### config.mk
export PLATFORM = ihp-sg13g2
export DESIGN_NAME = leaderboard_ranked
export DESIGN_NICKNAME = d
export VERILOG_FILES = /design/src/rtl/leaderboard_ranked.sv
export SDC_FILE = /design/constraint.sdc
export NUM_CORES = 1
export LEC_CHECK = 0
export BUFFER_PORTS_ARGS = -buffer_cell sg13g2_buf_2
export CORE_UTILIZATION = 40
export CTS_BUF_LIST = sg13g2_buf_16
export CTS_CLUSTER_DIAMETER = 200
export DETAILED_ROUTE_END_ITERATION = 10
export GPL_TIMING_DRIVEN = 0
export SYNTH_ARGS = -nofsm -noshare
export SYNTH_HDL_FRONTEND = slang
export SYNTH_SLANG_ARGS = --single-unit
### constraint.sdc
create_clock -name clk -period 3.15 [get_ports clk]
set_input_delay 0.63 -clock clk [delete_from_list [all_inputs] [get_ports clk]]
set_output_delay 0.63 -clock clk [all_outputs]
set_load 0.01 [all_outputs]
### src/rtl/leaderboard_ranked.sv
// rtl/leaderboard_ranked.sv - per-frame score snapshot, stable descending sort, BCD conversion and ranked leaderboard pixel addressing
module leaderboard_ranked #(
  parameter int N_HOUSES      = 4,
  parameter int SCORE_W       = 20,
  parameter int DIGITS        = 6,
  parameter int GLYPH         = 30,
  parameter int PITCH         = 100,
  parameter int TOP           = 40,
  parameter int CREST_COL     = 120,
  parameter int DIGIT_COL     = 280,
  parameter int DIGIT_ROW_OFF = 35
) (
  input  logic                         clk,
  input  logic                         resetn,
  input  logic                         leaderboard,
  input  logic                         logo,
  input  logic [8:0]                   row,
  input  logic [9:0]                   col,
  input  logic [N_HOUSES*SCORE_W-1:0]  scores_in,
  output logic [N_HOUSES-1:0]          house,
  output logic                         crest,
  output logic [18:0]                  crest_ADDR,
  output logic                         digit_en,
  output logic [3:0]                   digit_val,
  output logic [12:0]                  score_ADDR,
  output logic                         busy
);

  localparam int IW = (N_HOUSES > 1) ? $clog2(N_HOUSES) : 1;
  localparam int BW = $clog2(SCORE_W);
  localparam int DW = DIGITS * 4;

  function automatic logic [63:0] pow10(input int n);
    logic [63:0] p;
    p = 64'd1;
    for (int i = 0; i < n; i++) p = p * 64'd10;
    return p;
  endfunction

  localparam logic [63:0] MAX_VAL = pow10(DIGITS) - 64'd1;

  if (N_HOUSES < 2 || N_HOUSES > 8) begin : g_chk_houses
    $error("N_HOUSES must be in 2..8");
  end
  if (PITCH * PITCH > (1 << 19)) begin : g_chk_pitch
    $error("PITCH*PITCH exceeds crest_ADDR range");
  end
  if (GLYPH * GLYPH > (1 << 13)) begin : g_chk_glyph
    $error("GLYPH*GLYPH exceeds score_ADDR range");
  end

  typedef enum logic [2:0] {S_IDLE, S_SNAP, S_SORT, S_BCD, S_COMMIT} state_t;
  state_t state, state_n;

  logic [SCORE_W-1:0] snap        [N_HOUSES];
  logic               sat         [N_HOUSES];
  logic [IW-1:0]      work_rank   [N_HOUSES];
  logic [DW-1:0]      work_digits [N_HOUSES];
  logic [IW-1:0]      disp_rank   [N_HOUSES];
  logic [DW-1:0]      disp_digits [N_HOUSES];

  logic [IW-1:0]      sort_j, sort_j1, sort_pass, bcd_slot;
  logic [BW-1:0]      bit_cnt;
  logic [SCORE_W-1:0] bin_sr, cur_bin;
  logic [DW-1:0]      bcd_sr, cur_bcd, adj_bcd, nxt_bcd;
  logic               frame_start, sort_last, bcd_last;

  assign frame_start = leaderboard && (row == 9'd0) && (col == 10'd0);
  assign sort_j1     = sort_j + 1'b1;
  assign sort_last   = (sort_pass == IW'(N_HOUSES - 2)) && (sort_j == IW'(N_HOUSES - 2));
  assign bcd_last    = (bcd_slot == IW'(N_HOUSES - 1)) && (bit_cnt == BW'(SCORE_W - 1));

  always_ff @(posedge clk) begin
    if (!resetn) state <= S_IDLE;
    else         state <= state_n;
  end

  always_comb begin
    state_n = state;
    case (state)
      S_IDLE:   if (frame_start) state_n = S_SNAP;
      S_SNAP:   state_n = S_SORT;
      S_SORT:   if (sort_last) state_n = S_BCD;
      S_BCD:    if (bcd_last) state_n = S_COMMIT;
      S_COMMIT: state_n = S_IDLE;
      default:  state_n = S_IDLE;
    endcase
  end

  always_comb begin
    busy = (state != S_IDLE);
  end

  // One double-dabble step; bit 0 of each slot starts from the snapped score.
  always_comb begin
    cur_bin = (bit_cnt == '0) ? snap[work_rank[bcd_slot]] : bin_sr;
    cur_bcd = (bit_cnt == '0) ? '0 : bcd_sr;
    adj_bcd = cur_bcd;
    for (int i = 0; i < DIGITS; i++) begin
      if (adj_bcd[i*4 +: 4] >= 4'd5) adj_bcd[i*4 +: 4] = adj_bcd[i*4 +: 4] + 4'd3;
    end
    nxt_bcd = {adj_bcd[DW-2:0], cur_bin[SCORE_W-1]};
  end

  always_ff @(posedge clk) begin
    if (!resetn) begin
      sort_j    <= '0;
      sort_pass <= '0;
      bcd_slot  <= '0;
      bit_cnt   <= '0;
      bin_sr    <= '0;
      bcd_sr    <= '0;
      for (int k = 0; k < N_HOUSES; k++) begin
        disp_rank[k]   <= IW'(k);
        disp_digits[k] <= '0;
      end
    end else begin
      case (state)
        S_SNAP: begin
          for (int k = 0; k < N_HOUSES; k++) begin
            snap[k]      <= scores_in[k*SCORE_W +: SCORE_W];
            sat[k]       <= 64'(scores_in[k*SCORE_W +: SCORE_W]) > MAX_VAL;
            work_rank[k] <= IW'(k);
          end
          sort_j    <= '0;
          sort_pass <= '0;
          bcd_slot  <= '0;
          bit_cnt   <= '0;
        end
        S_SORT: begin
          // Strict compare keeps equal scores in house-index order.
          if (snap[work_rank[sort_j1]] > snap[work_rank[sort_j]]) begin
            work_rank[sort_j]  <= work_rank[sort_j1];
            work_rank[sort_j1] <= work_rank[sort_j];
          end
          if (sort_j == IW'(N_HOUSES - 2)) begin
            sort_j    <= '0;
            sort_pass <= sort_pass + 1'b1;
          end else begin
            sort_j <= sort_j1;
          end
        end
        S_BCD: begin
          bin_sr <= cur_bin << 1;
          bcd_sr <= nxt_bcd;
          if (bit_cnt == BW'(SCORE_W - 1)) begin
            work_digits[bcd_slot] <= sat[work_rank[bcd_slot]] ? {DIGITS{4'd9}} : nxt_bcd;
            bit_cnt  <= '0;
            bcd_slot <= bcd_slot + 1'b1;
          end else begin
            bit_cnt <= bit_cnt + 1'b1;
          end
        end
        S_COMMIT: begin
          for (int k = 0; k < N_HOUSES; k++) begin
            disp_rank[k]   <= work_rank[k];
            disp_digits[k] <= work_digits[k];
          end
        end
        default: ;
      endcase
    end
  end

  logic              in_slot, crest_hit, cell_en, nz_seen;
  logic [IW-1:0]     slot;
  int                slot_row, dig_row;
  logic [18:0]       crest_addr_n;
  logic [12:0]       cell_addr;
  logic [3:0]        cell_val, dv;
  logic [DW-1:0]     cur_digits;
  logic [N_HOUSES-1:0] house_n;

  always_comb begin
    in_slot  = 1'b0;
    slot     = '0;
    slot_row = 0;
    for (int k = 0; k < N_HOUSES; k++) begin
      if (int'(row) >= TOP + k*PITCH && int'(row) < TOP + (k+1)*PITCH) begin
        in_slot  = 1'b1;
        slot     = IW'(k);
        slot_row = int'(row) - (TOP + k*PITCH);
      end
    end
    house_n      = (leaderboard && in_slot) ? ({{(N_HOUSES-1){1'b0}}, 1'b1} << disp_rank[slot]) : '0;
    crest_hit    = leaderboard && in_slot && int'(col) >= CREST_COL && int'(col) < CREST_COL + PITCH;
    crest_addr_n = 19'(slot_row*PITCH + (int'(col) - CREST_COL));
    cur_digits   = disp_digits[slot];
    dig_row      = slot_row - DIGIT_ROW_OFF;
    cell_en      = 1'b0;
    cell_val     = '0;
    cell_addr    = '0;
    nz_seen      = 1'b0;
    dv           = '0;
    for (int d = 0; d < DIGITS; d++) begin
      dv      = cur_digits[(DIGITS-1-d)*4 +: 4];
      nz_seen = nz_seen | (dv != 4'd0);
      if (leaderboard && in_slot && dig_row >= 0 && dig_row < GLYPH &&
          int'(col) >= DIGIT_COL + d*GLYPH && int'(col) < DIGIT_COL + (d+1)*GLYPH) begin
        cell_val  = dv;
        cell_en   = nz_seen || (d == DIGITS - 1);
        cell_addr = 13'(dig_row*GLYPH + (int'(col) - DIGIT_COL - d*GLYPH));
      end
    end
  end

  always_ff @(posedge clk) begin
    if (!resetn) begin
      house      <= '0;
      crest      <= 1'b0;
      crest_ADDR <= '0;
      digit_en   <= 1'b0;
      digit_val  <= '0;
      score_ADDR <= '0;
    end else begin
      house      <= house_n;
      crest      <= crest_hit;
      digit_en   <= cell_en;
      digit_val  <= cell_val;
      score_ADDR <= cell_addr;
      if (!logo) crest_ADDR <= crest_hit ? crest_addr_n : '0;
    end
  end

endmodule
# Word-level counts from Yosys, hierarchy flattened
# Memories as Yosys holds them, arrays and structs flattened. A register that Yosys moved wholly into a read port is not among the register bits.
# Index checks and enable logic that the tools add are counted.
[totals] word_cells=238 regBits=99 n_memories=6 ramBits=292 inputBits=103
[mem_list] name="disp_digits" words=4 word_bits=24 rd=1 rd_clocked_by_memory_dff=0 write_ports=4 line_no="60" source="logic [DW-1:0] disp_digits [N_HOUSES];"
[mem_list] name="work_digits" words=4 word_bits=24 rd=4 rd_clocked_by_memory_dff=0 write_ports=1 line_no="58" source="logic [DW-1:0] work_digits [N_HOUSES];"
[mem_list] name="snap" words=4 word_bits=20 rd=3 rd_clocked_by_memory_dff=0 write_ports=4 line_no="55" source="logic [SCORE_W-1:0] snap [N_HOUSES];"
[mem_list] name="disp_rank" words=4 word_bits=2 rd=1 rd_clocked_by_memory_dff=0 write_ports=4 line_no="59" source="logic [IW-1:0] disp_rank [N_HOUSES];"
[mem_list] name="work_rank" words=4 word_bits=2 rd=7 rd_clocked_by_memory_dff=2 write_ports=4 line_no="57" source="logic [IW-1:0] work_rank [N_HOUSES];"
[mem_list] name="sat" words=4 word_bits=1 rd=1 rd_clocked_by_memory_dff=0 write_ports=4 line_no="56" source="logic sat [N_HOUSES];"
[op_classes] bitwise_logic=12 n_reduce_logical=43 order_cmp=35 shift=1 mul=2 n_mux=84 n_addsub=29 eq_ne=13
[ops] cell="$mux 24" count=6
[ops] cell="$mux 32" count=4
[ops] cell="$gt 20x20->1 const B" count=4
[ops] cell="$mux 13" count=6
[ops] cell="$ge 10x9->1 const B" count=6
[ops] cell="$lt 10x9->1 const B" count=6
[ops] cell="$add 13x13->13" count=4
[ops] cell="$mux 4" count=11
[ops] cell="$mux 2" count=17
[ops] cell="$ge 32x1->1 const B" count=1
[ops] cell="$lt 32x6->1 const B" count=1
[ops] cell="$mul 32x5->12 const B" count=1
[ops] cell="$mul 32x6->17 const B" count=1
[ops] cell="$sub 32x7->32 const B" count=1
[ops] cell="$mux 1" count=28
[ops] cell="$logic_and 1x1->1" count=25
[ops] cell="$ge 4x3->1 const B" count=6
[ops] cell="$sub 11x8->12 const B" count=2
[ops] cell="$add 4x2->4 const B" count=5
[ops] cell="$gt 20x20->1" count=1
[ops] cell="$mux 20" count=1
[ops] cell="$reduce_bool 4->1" count=5
[ops] cell="$sub 9x8->10 const B" count=2
[ops] cell="$add 19x11->19" count=1
[ops] cell="other kinds (42)" count=74

# Longest topological paths before layout
# Gate-level depths: netlist of the first run.
[logic_depth] ltp_word=18 ltp_mapped=26 ltp_nobuf=16

# Worst setup path before layout of the first run
# OpenSTA, ideal clock, no wires.
[synth_path] path_kind="input-to-reg" startpoint="input row[3]" endpoint="register score_ADDR[8]" cell_stages=19 t_arrival_ps=3230 setup_ps=126 path_buffers=4 setup_slack_ps=-206 cell_sequence="buf_16 o21ai_1 buf_4 nand2_2 a221oi_1 buf_2 mux2_1 nor4_2 xnor2_1 xor2_1 mux2_2 or3_1 buf_2 nor3_1 a21oi_1 or4_1 a221oi_1 or2_1 a21oi_1"
[synth_between] elab_chain_len=18 elab_cells_between_ends=55 classes_between="add/sub (11); mul (1); order compare (10); mux (14); reduce/logical (19)"
[synth_lines] item="from (decl)" line_no="17" source="input logic [8:0] row,"
[synth_lines] item="parallel branches: the longest is 17 deep, another holds $sub 32x7->32"
[synth_lines] item="$mux 13 *" line_no="198" source="if (leaderboard && in_slot && dig_row >= 0 && dig_row < GLYPH &&"
[synth_lines] item="to (signal assigned)" line_no="220" source="score_ADDR <= cell_addr;"
[synth_lines] item="to (decl)" line_no="25" source="output logic [12:0] score_ADDR,"
# Every way passes the cells marked *.
# A chain may end at the register's enable or synchronous reset.

# Final worst setup path of the first run
[layout_path] startpoint="input row[6]" endpoint="register score_ADDR[8]"
# The elaborated chain is that of the path after synthesis.

==> out/results.tsv, run 1 <==
metric	value	unit
critPathLaunchType	input pin	
grt_overflow_total	0	
synth_flop_cell	dfrbpq_1	
grt_use_total	10.9	%
finalSetupViolCount	21	
yosys_warnings	1	
failed_checks	negative setup slack	
grt_pass1_vias	23800	
hp-start	work_digits[3][12]	
slew_headroom	80.3	%
setup_ws	-431	ps
grt_pass1_wl	176000	µm
clock_path_buffers	3	
period_minus_slack	3580	ps
die_h	371	µm
coreArea	112000	µm²
p_per_area	268	nW/µm²
drv_fanout	0	
crit_family	simple AND/OR/NAND/NOR gates	
wl_per_cell	30.6	µm
pwr-share-clk	30.4	%
hold_buffers	0	
initialDrtViolationCount	1991	
worstMarginPinSlew	494	ps
ys_seq_elements	387	
comb_power_share	24.3	%
avgSynthCellArea	15.5	µm²
hold_viol	0	
rr_endpoint	work_rank[3][0]	
r2r-start	work_rank[2][0]	
path_depth	27	
ff2ff_path_depth	16	
ant_nets	0	
dieWidth	371	µm
power.leakage	3.78	µW
grt_max_degree	9	
hold_end	work_digits[3][12]	
critPathArrivalTime	3740	ps
cp_max_fo	8	
rsz0062_at_grt	true	
dr_total_vias	24200	
period_share	114	%
drv_slew	0	
root_buffer	buf_16	
synthesis.area	45200	µm²
io_buffer_count	119	
pre_cts_ws	-1470	ps
start_util	40.5	%
htreeDepth	3	
cp.required	3310	ps
gp_congestion	0.511	
drv_cap	0	
fillers	6459	
p_int	11600	µW
drc_errors	0	
synth_cell_types	45	
yosysSeqAreaShare	41.9	%
hold_depth	2	
slowest_delay	240	ps
fmax	0.279	GHz
ir_drop	7.15	mV
path_buf_inv	11	
p_switching	3460	µW
instances_no_fill	3860	
rows	88	
ios	146	
numCtsBuffers	58	
viasPerCell	6.27	
seqCellArea	19000	µm²
syn_to_final_growth	24.3	%
placedCellCount	3612	
hold_ws	282	ps
first_pass_iters	5	
fin_skew	9.52	ps
antenna_found_initial	0	
critPathSlowestCell	a221oi_1	
multi_input_area	22600	µm²
synth_cells	2919	
routed_wl	118000	µm
cts.sinks	387	
endpoint_kind	flop	
dp_hpwl	93300	µm
worstSkewPairLatency	290	ps
dieArea	138000	µm²
min_path_type	reg2reg	
tritoncts	built	
status	finished, violations left	
p_sw_share	23.0	%
p_seq_share	45.3	%
cts.clk_slew.worst_paths	20	ps
drive_above_1_share	12.1	%
diodes	0	
tap-cell-count	0	
rrSetupSlack	220	ps
final_net_count	3957	
worstSetupPathType	in2reg	
## power groups by stage
stage	clock (µW)	sequential, µW	combinational (µW)
after detailed placement	0	6890	3020
after global routing	4770	6840	3950
final	4580	6830	3670
after global placement	0	6880	2910
after CTS	4600	6830	3500
after floorplan	0	6860	2300
## cells in the mapped netlist (62+ instances only)
cell type / number / share of area [%]
mux4_1: 62 / 5.2
a21oi_1: 199 / 4.0
nand3_1: 63 / 1.3
buf_1: 247 / 4.0
a22oi_1: 223 / 5.4
inv_1: 165 / 2.0
nor2_1: 210 / 3.4
o21ai_1: 277 / 5.6
mux2_1: 112 / 4.5
dfrbpq_1: 387 / 42
xnor2_1: 98 / 3.1
nand2_1: 303 / 4.9
## sequential cells by signal, indices dropped and copies added (netlist names), 8 cells and up, named ones only
name	cells
bcd_sr	24
score_ADDR	10
disp_rank	8
crest_ADDR	14
work_rank	8
disp_digits	96
work_digits	96
bin_sr	19
snap	80
## how the worst max path moves through the flow
stage	startpoint	to	slack (ps)
4_1_cts	row[6]	score_ADDR[9]	-250
6_report	row[6]	score_ADDR[8]	-430
5_1_grt	row[5]	score_ADDR[9]	-510
3_3_place_gp	row[6]	score_ADDR[9]	-790
2_1_floorplan	row[3]	score_ADDR[7]	-170
3_5_place_dp	row[5]	score_ADDR[8]	-1470
## metrics by stage
step | setup TNS [ps] | utilization [%] | total power, µW | area (µm²)
4_1_cts | -957 | 49.9 | 14900 | 55700
6_report | -3850 | 50.4 | 15100 | 56200
2_1_floorplan | -504 | - | 9170 | 48100
3_3_place_gp | -12130 | 44.0 | 9790 | 49200
3_5_place_dp | -36290 | 45.2 | 9900 | 50500
5_1_grt | -6440 | 50.4 | 15600 | 56200
## tightest hold or removal path: stages, from the launching register on
cell      delay [ps]
dfrbpq_1         170
nand2_1           40
o21ai_1           40
## per-layer routing
| metal | routed length, µm | global-route usage, % |
|---|---|---|
| Metal5 | 128 | 0 |
| Metal4 | 8620 | 0.787 |
| Metal2 | 58800 | 27.1 |
| Metal3 | 50500 | 16.9 |
## kinds of logic (layout without fill, tap and decap cells)
| group | Yosys count | in the layout | synth area share (%) |
|---|---|---|---|
| buffers and inverters | 505 | 1053 | 8.82 |
| DFF | 387 | 387 | 41.9 |
| other | 2 | 395 | 0.0321 |
| xor gates and xnor gates | 115 | 115 | 3.69 |
| and+or+nand+nor | 925 | 925 | 17.5 |
| AOI/OAI and AO/OA | 810 | 810 | 18.3 |
| muxes | 175 | 175 | 9.77 |
## cells in the final DEF, fill, tap and decap left out, types with 83 or more instances in the layout
cell type / Yosys / layout
buf_1: 247 / 508
dfrbpq_1: 387 / 387
tiehi: 1 / 387
o21ai_1: 277 / 277
a21oi_1: 199 / 182
inv_1: 165 / 163
a22oi_1: 223 / 223
xnor2_1: 98 / 98
buf_2: 46 / 208
nor2_1: 210 / 200
nand2_1: 303 / 299
mux2_1: 112 / 112
buf_16: 2 / 83
## layout make-up
| cell class | instances | share of cell area [%] |
|---|---|---|
| plain buffers | 322 | 5.55 |
| repair buffers | 497 | 8.52 |
| multi-input cells | 2025 | 40.1 |
| clock buffers | 66 | 5.33 |
| flip-flops and latches | 387 | 33.7 |
| inverters | 168 | 1.65 |
| tie cells | 395 | 5.10 |
## timing repair
| action | 4_1_cts | 5_1_grt |
|---|---|---|
| endpoints found under the hold margin | 0 | 0 |
| pin swaps | 93 | 60 |
| setup buffers | 176 | 47 |
| endpoints found under the setup margin | 38 | 37 |
| gates resized for setup | 169 | 64 |
Note: power is estimated with default switching activity, not from simulation.
==> run 2: changes to the inputs <==
--- a/config.mk
+++ b/config.mk
@@ -11,6 +11,7 @@
 export CTS_CLUSTER_DIAMETER = 200
 export DETAILED_ROUTE_END_ITERATION = 10
 export GPL_TIMING_DRIVEN = 0
+export SETUP_SLACK_MARGIN = 0.05
 export SYNTH_ARGS = -nofsm -noshare
 export SYNTH_HDL_FRONTEND = slang
 export SYNTH_SLANG_ARGS = --single-unit
==> out/results.tsv, run 2 (synthesis results as in run 1) <==
metric	value	unit
grt_use_total	10.9	%
viasPerCell	6.28	
grt_max_degree	9	
grt_pass1_wl	175000	µm
coreArea	112000	µm²
slowest_delay	220	ps
p_switching	3470	µW
critPathLaunchType	input pin	
period_share	117	%
first_pass_iters	5	
numCtsBuffers	58	
pwr-share-clk	30.1	%
drive_above_1_share	12.9	%
hold_buffers	0	
clock_path_buffers	3	
dieArea	138000	µm²
comb_power_share	24.8	%
grt_pass1_vias	23800	
worstSkewPairLatency	290	ps
period_minus_slack	3670	ps
p_sw_share	22.9	%
tritoncts	built	
status	finished, violations left	
hold_ws	283	ps
seqCellArea	19000	µm²
mostFrequentLayoutCell	buf_1	
critPathSlowestCell	a221oi_1	
tap-cell-count	0	
r2r-start	work_rank[1][0]	
htreeDepth	3	
drv_fanout	0	
syn_to_final_growth	25.1	%
fin_skew	8.92	ps
p_int	11700	µW
critPathArrivalTime	3830	ps
drv_cap	0	
dieWidth	371	µm
power.leakage	3.77	µW
final_net_count	3958	
cts.clk_slew.worst_paths	20	ps
place_area	50500	µm²
drv_slew	0	
startpoint	row[5]	
die_h	371	µm
multi_input_area	22500	µm²
rows	88	
diodes	0	
failed_checks	negative setup slack	
p_seq_share	45.0	%
drc_errors	0	
cp.required	3310	ps
endpoint_kind	flop	
slew_headroom	79.9	%
dr_total_vias	24200	
ir_drop	9.50	mV
hp-start	work_digits[3][12]	
rsz0062_at_grt	true	
routed_wl	118000	µm
cts.sinks	387	
final_area	56500	µm²
antenna_found_initial	0	
wl_per_cell	30.5	µm
ios	146	
gp_congestion	0.511	
reg_top3	disp_digits: 96 flops, work_digits: 96 flops, snap: 80 flops	
ant_nets	0	
worstMarginPinSlew	503	ps
hold_viol	0	
root_buffer	buf_16	
worstSetupPathType	in2reg	
io_buffer_count	119	
grt_overflow_total	0	
min_path_type	reg2reg	
fmax	0.272	GHz
initialDrtViolationCount	1723	
dp_hpwl	93300	µm
start_util	40.5	%
final_cell_mix	buf_1 (473), dfrbpq_1 (387), tiehi (387)	
setup_ws	-520	ps
cp_max_fo	6	
p_per_area	268	nW/µm²
finalSetupViolCount	20	
fillers	6423	
run 2: routing by layer:
layer	up-vias	global-route usage (%)	routed length [µm]
Metal3	1083	16.8	50400
Metal5	-	0	241
Metal4	34	0.698	7970
Metal1	12000	-	-
Metal2	11100	27.1	59200
run 2: stage by stage:
step / total power, µW / setup WS [ps] / setup TNS, ps / cells / util (%)
4_1_cts: 15000 / -271 / -1110 / 3852 / 50.3
3_3_place_gp: 9790 / -795 / -12130 / 3431 / 44.0
2_1_floorplan: 9170 / -168 / -504 / 3312 / -
5_1_grt: 15700 / -608 / -7450 / 3861 / 50.7
3_5_place_dp: 9900 / -1470 / -36290 / 3612 / 45.2
6_report: 15200 / -520 / -5200 / 3861 / 50.7
run 2: timing repair:
item	CTS	global route
pin swaps	110	75
setup endpoints to repair	38	40
setup buffers	178	48
resized for setup	209	58
gates cloned	0	0
run 2: worst paths after layout:
kind / slack, ps / end / depth (start not counted)
hold reg to reg: 280 / work_digits[3][12] / 2
setup / recovery: -520 / score_ADDR[8] / 28
hold / removal: 280 / work_digits[3][12] / 2
setup reg to reg: 250 / work_rank[3][0] / 16
run 2: cell type report:
class / instances / area share (%)
plain buffers: 334 / 5.96
clock buffers: 66 / 5.29
inverters: 168 / 1.65
multi-input cells: 2025 / 39.9
flip-flops and latches: 387 / 33.5
tie cells: 395 / 5.07
repair buffers: 486 / 8.62
run 2: worst max-delay path, delay by kind of cell:
kind / cells / cell delay, ps
AO/OA/AOI/OAI: 4 / 540
multiplexers: 1 / 190
buffers and inverters: 12 / 1150
XOR/XNOR: 3 / 450
AND/OR/NAND/NOR: 8 / 860
run 2: power by group through the flow:
stage | clock [µW] | combinational (µW) | sequential, µW
floorplan | 0 | 2300 | 6860
global placement | 0 | 2910 | 6880
detailed placement | 0 | 3020 | 6890
CTS | 4600 | 3540 | 6830
global route | 4770 | 4050 | 6850
finish | 4580 | 3770 | 6840
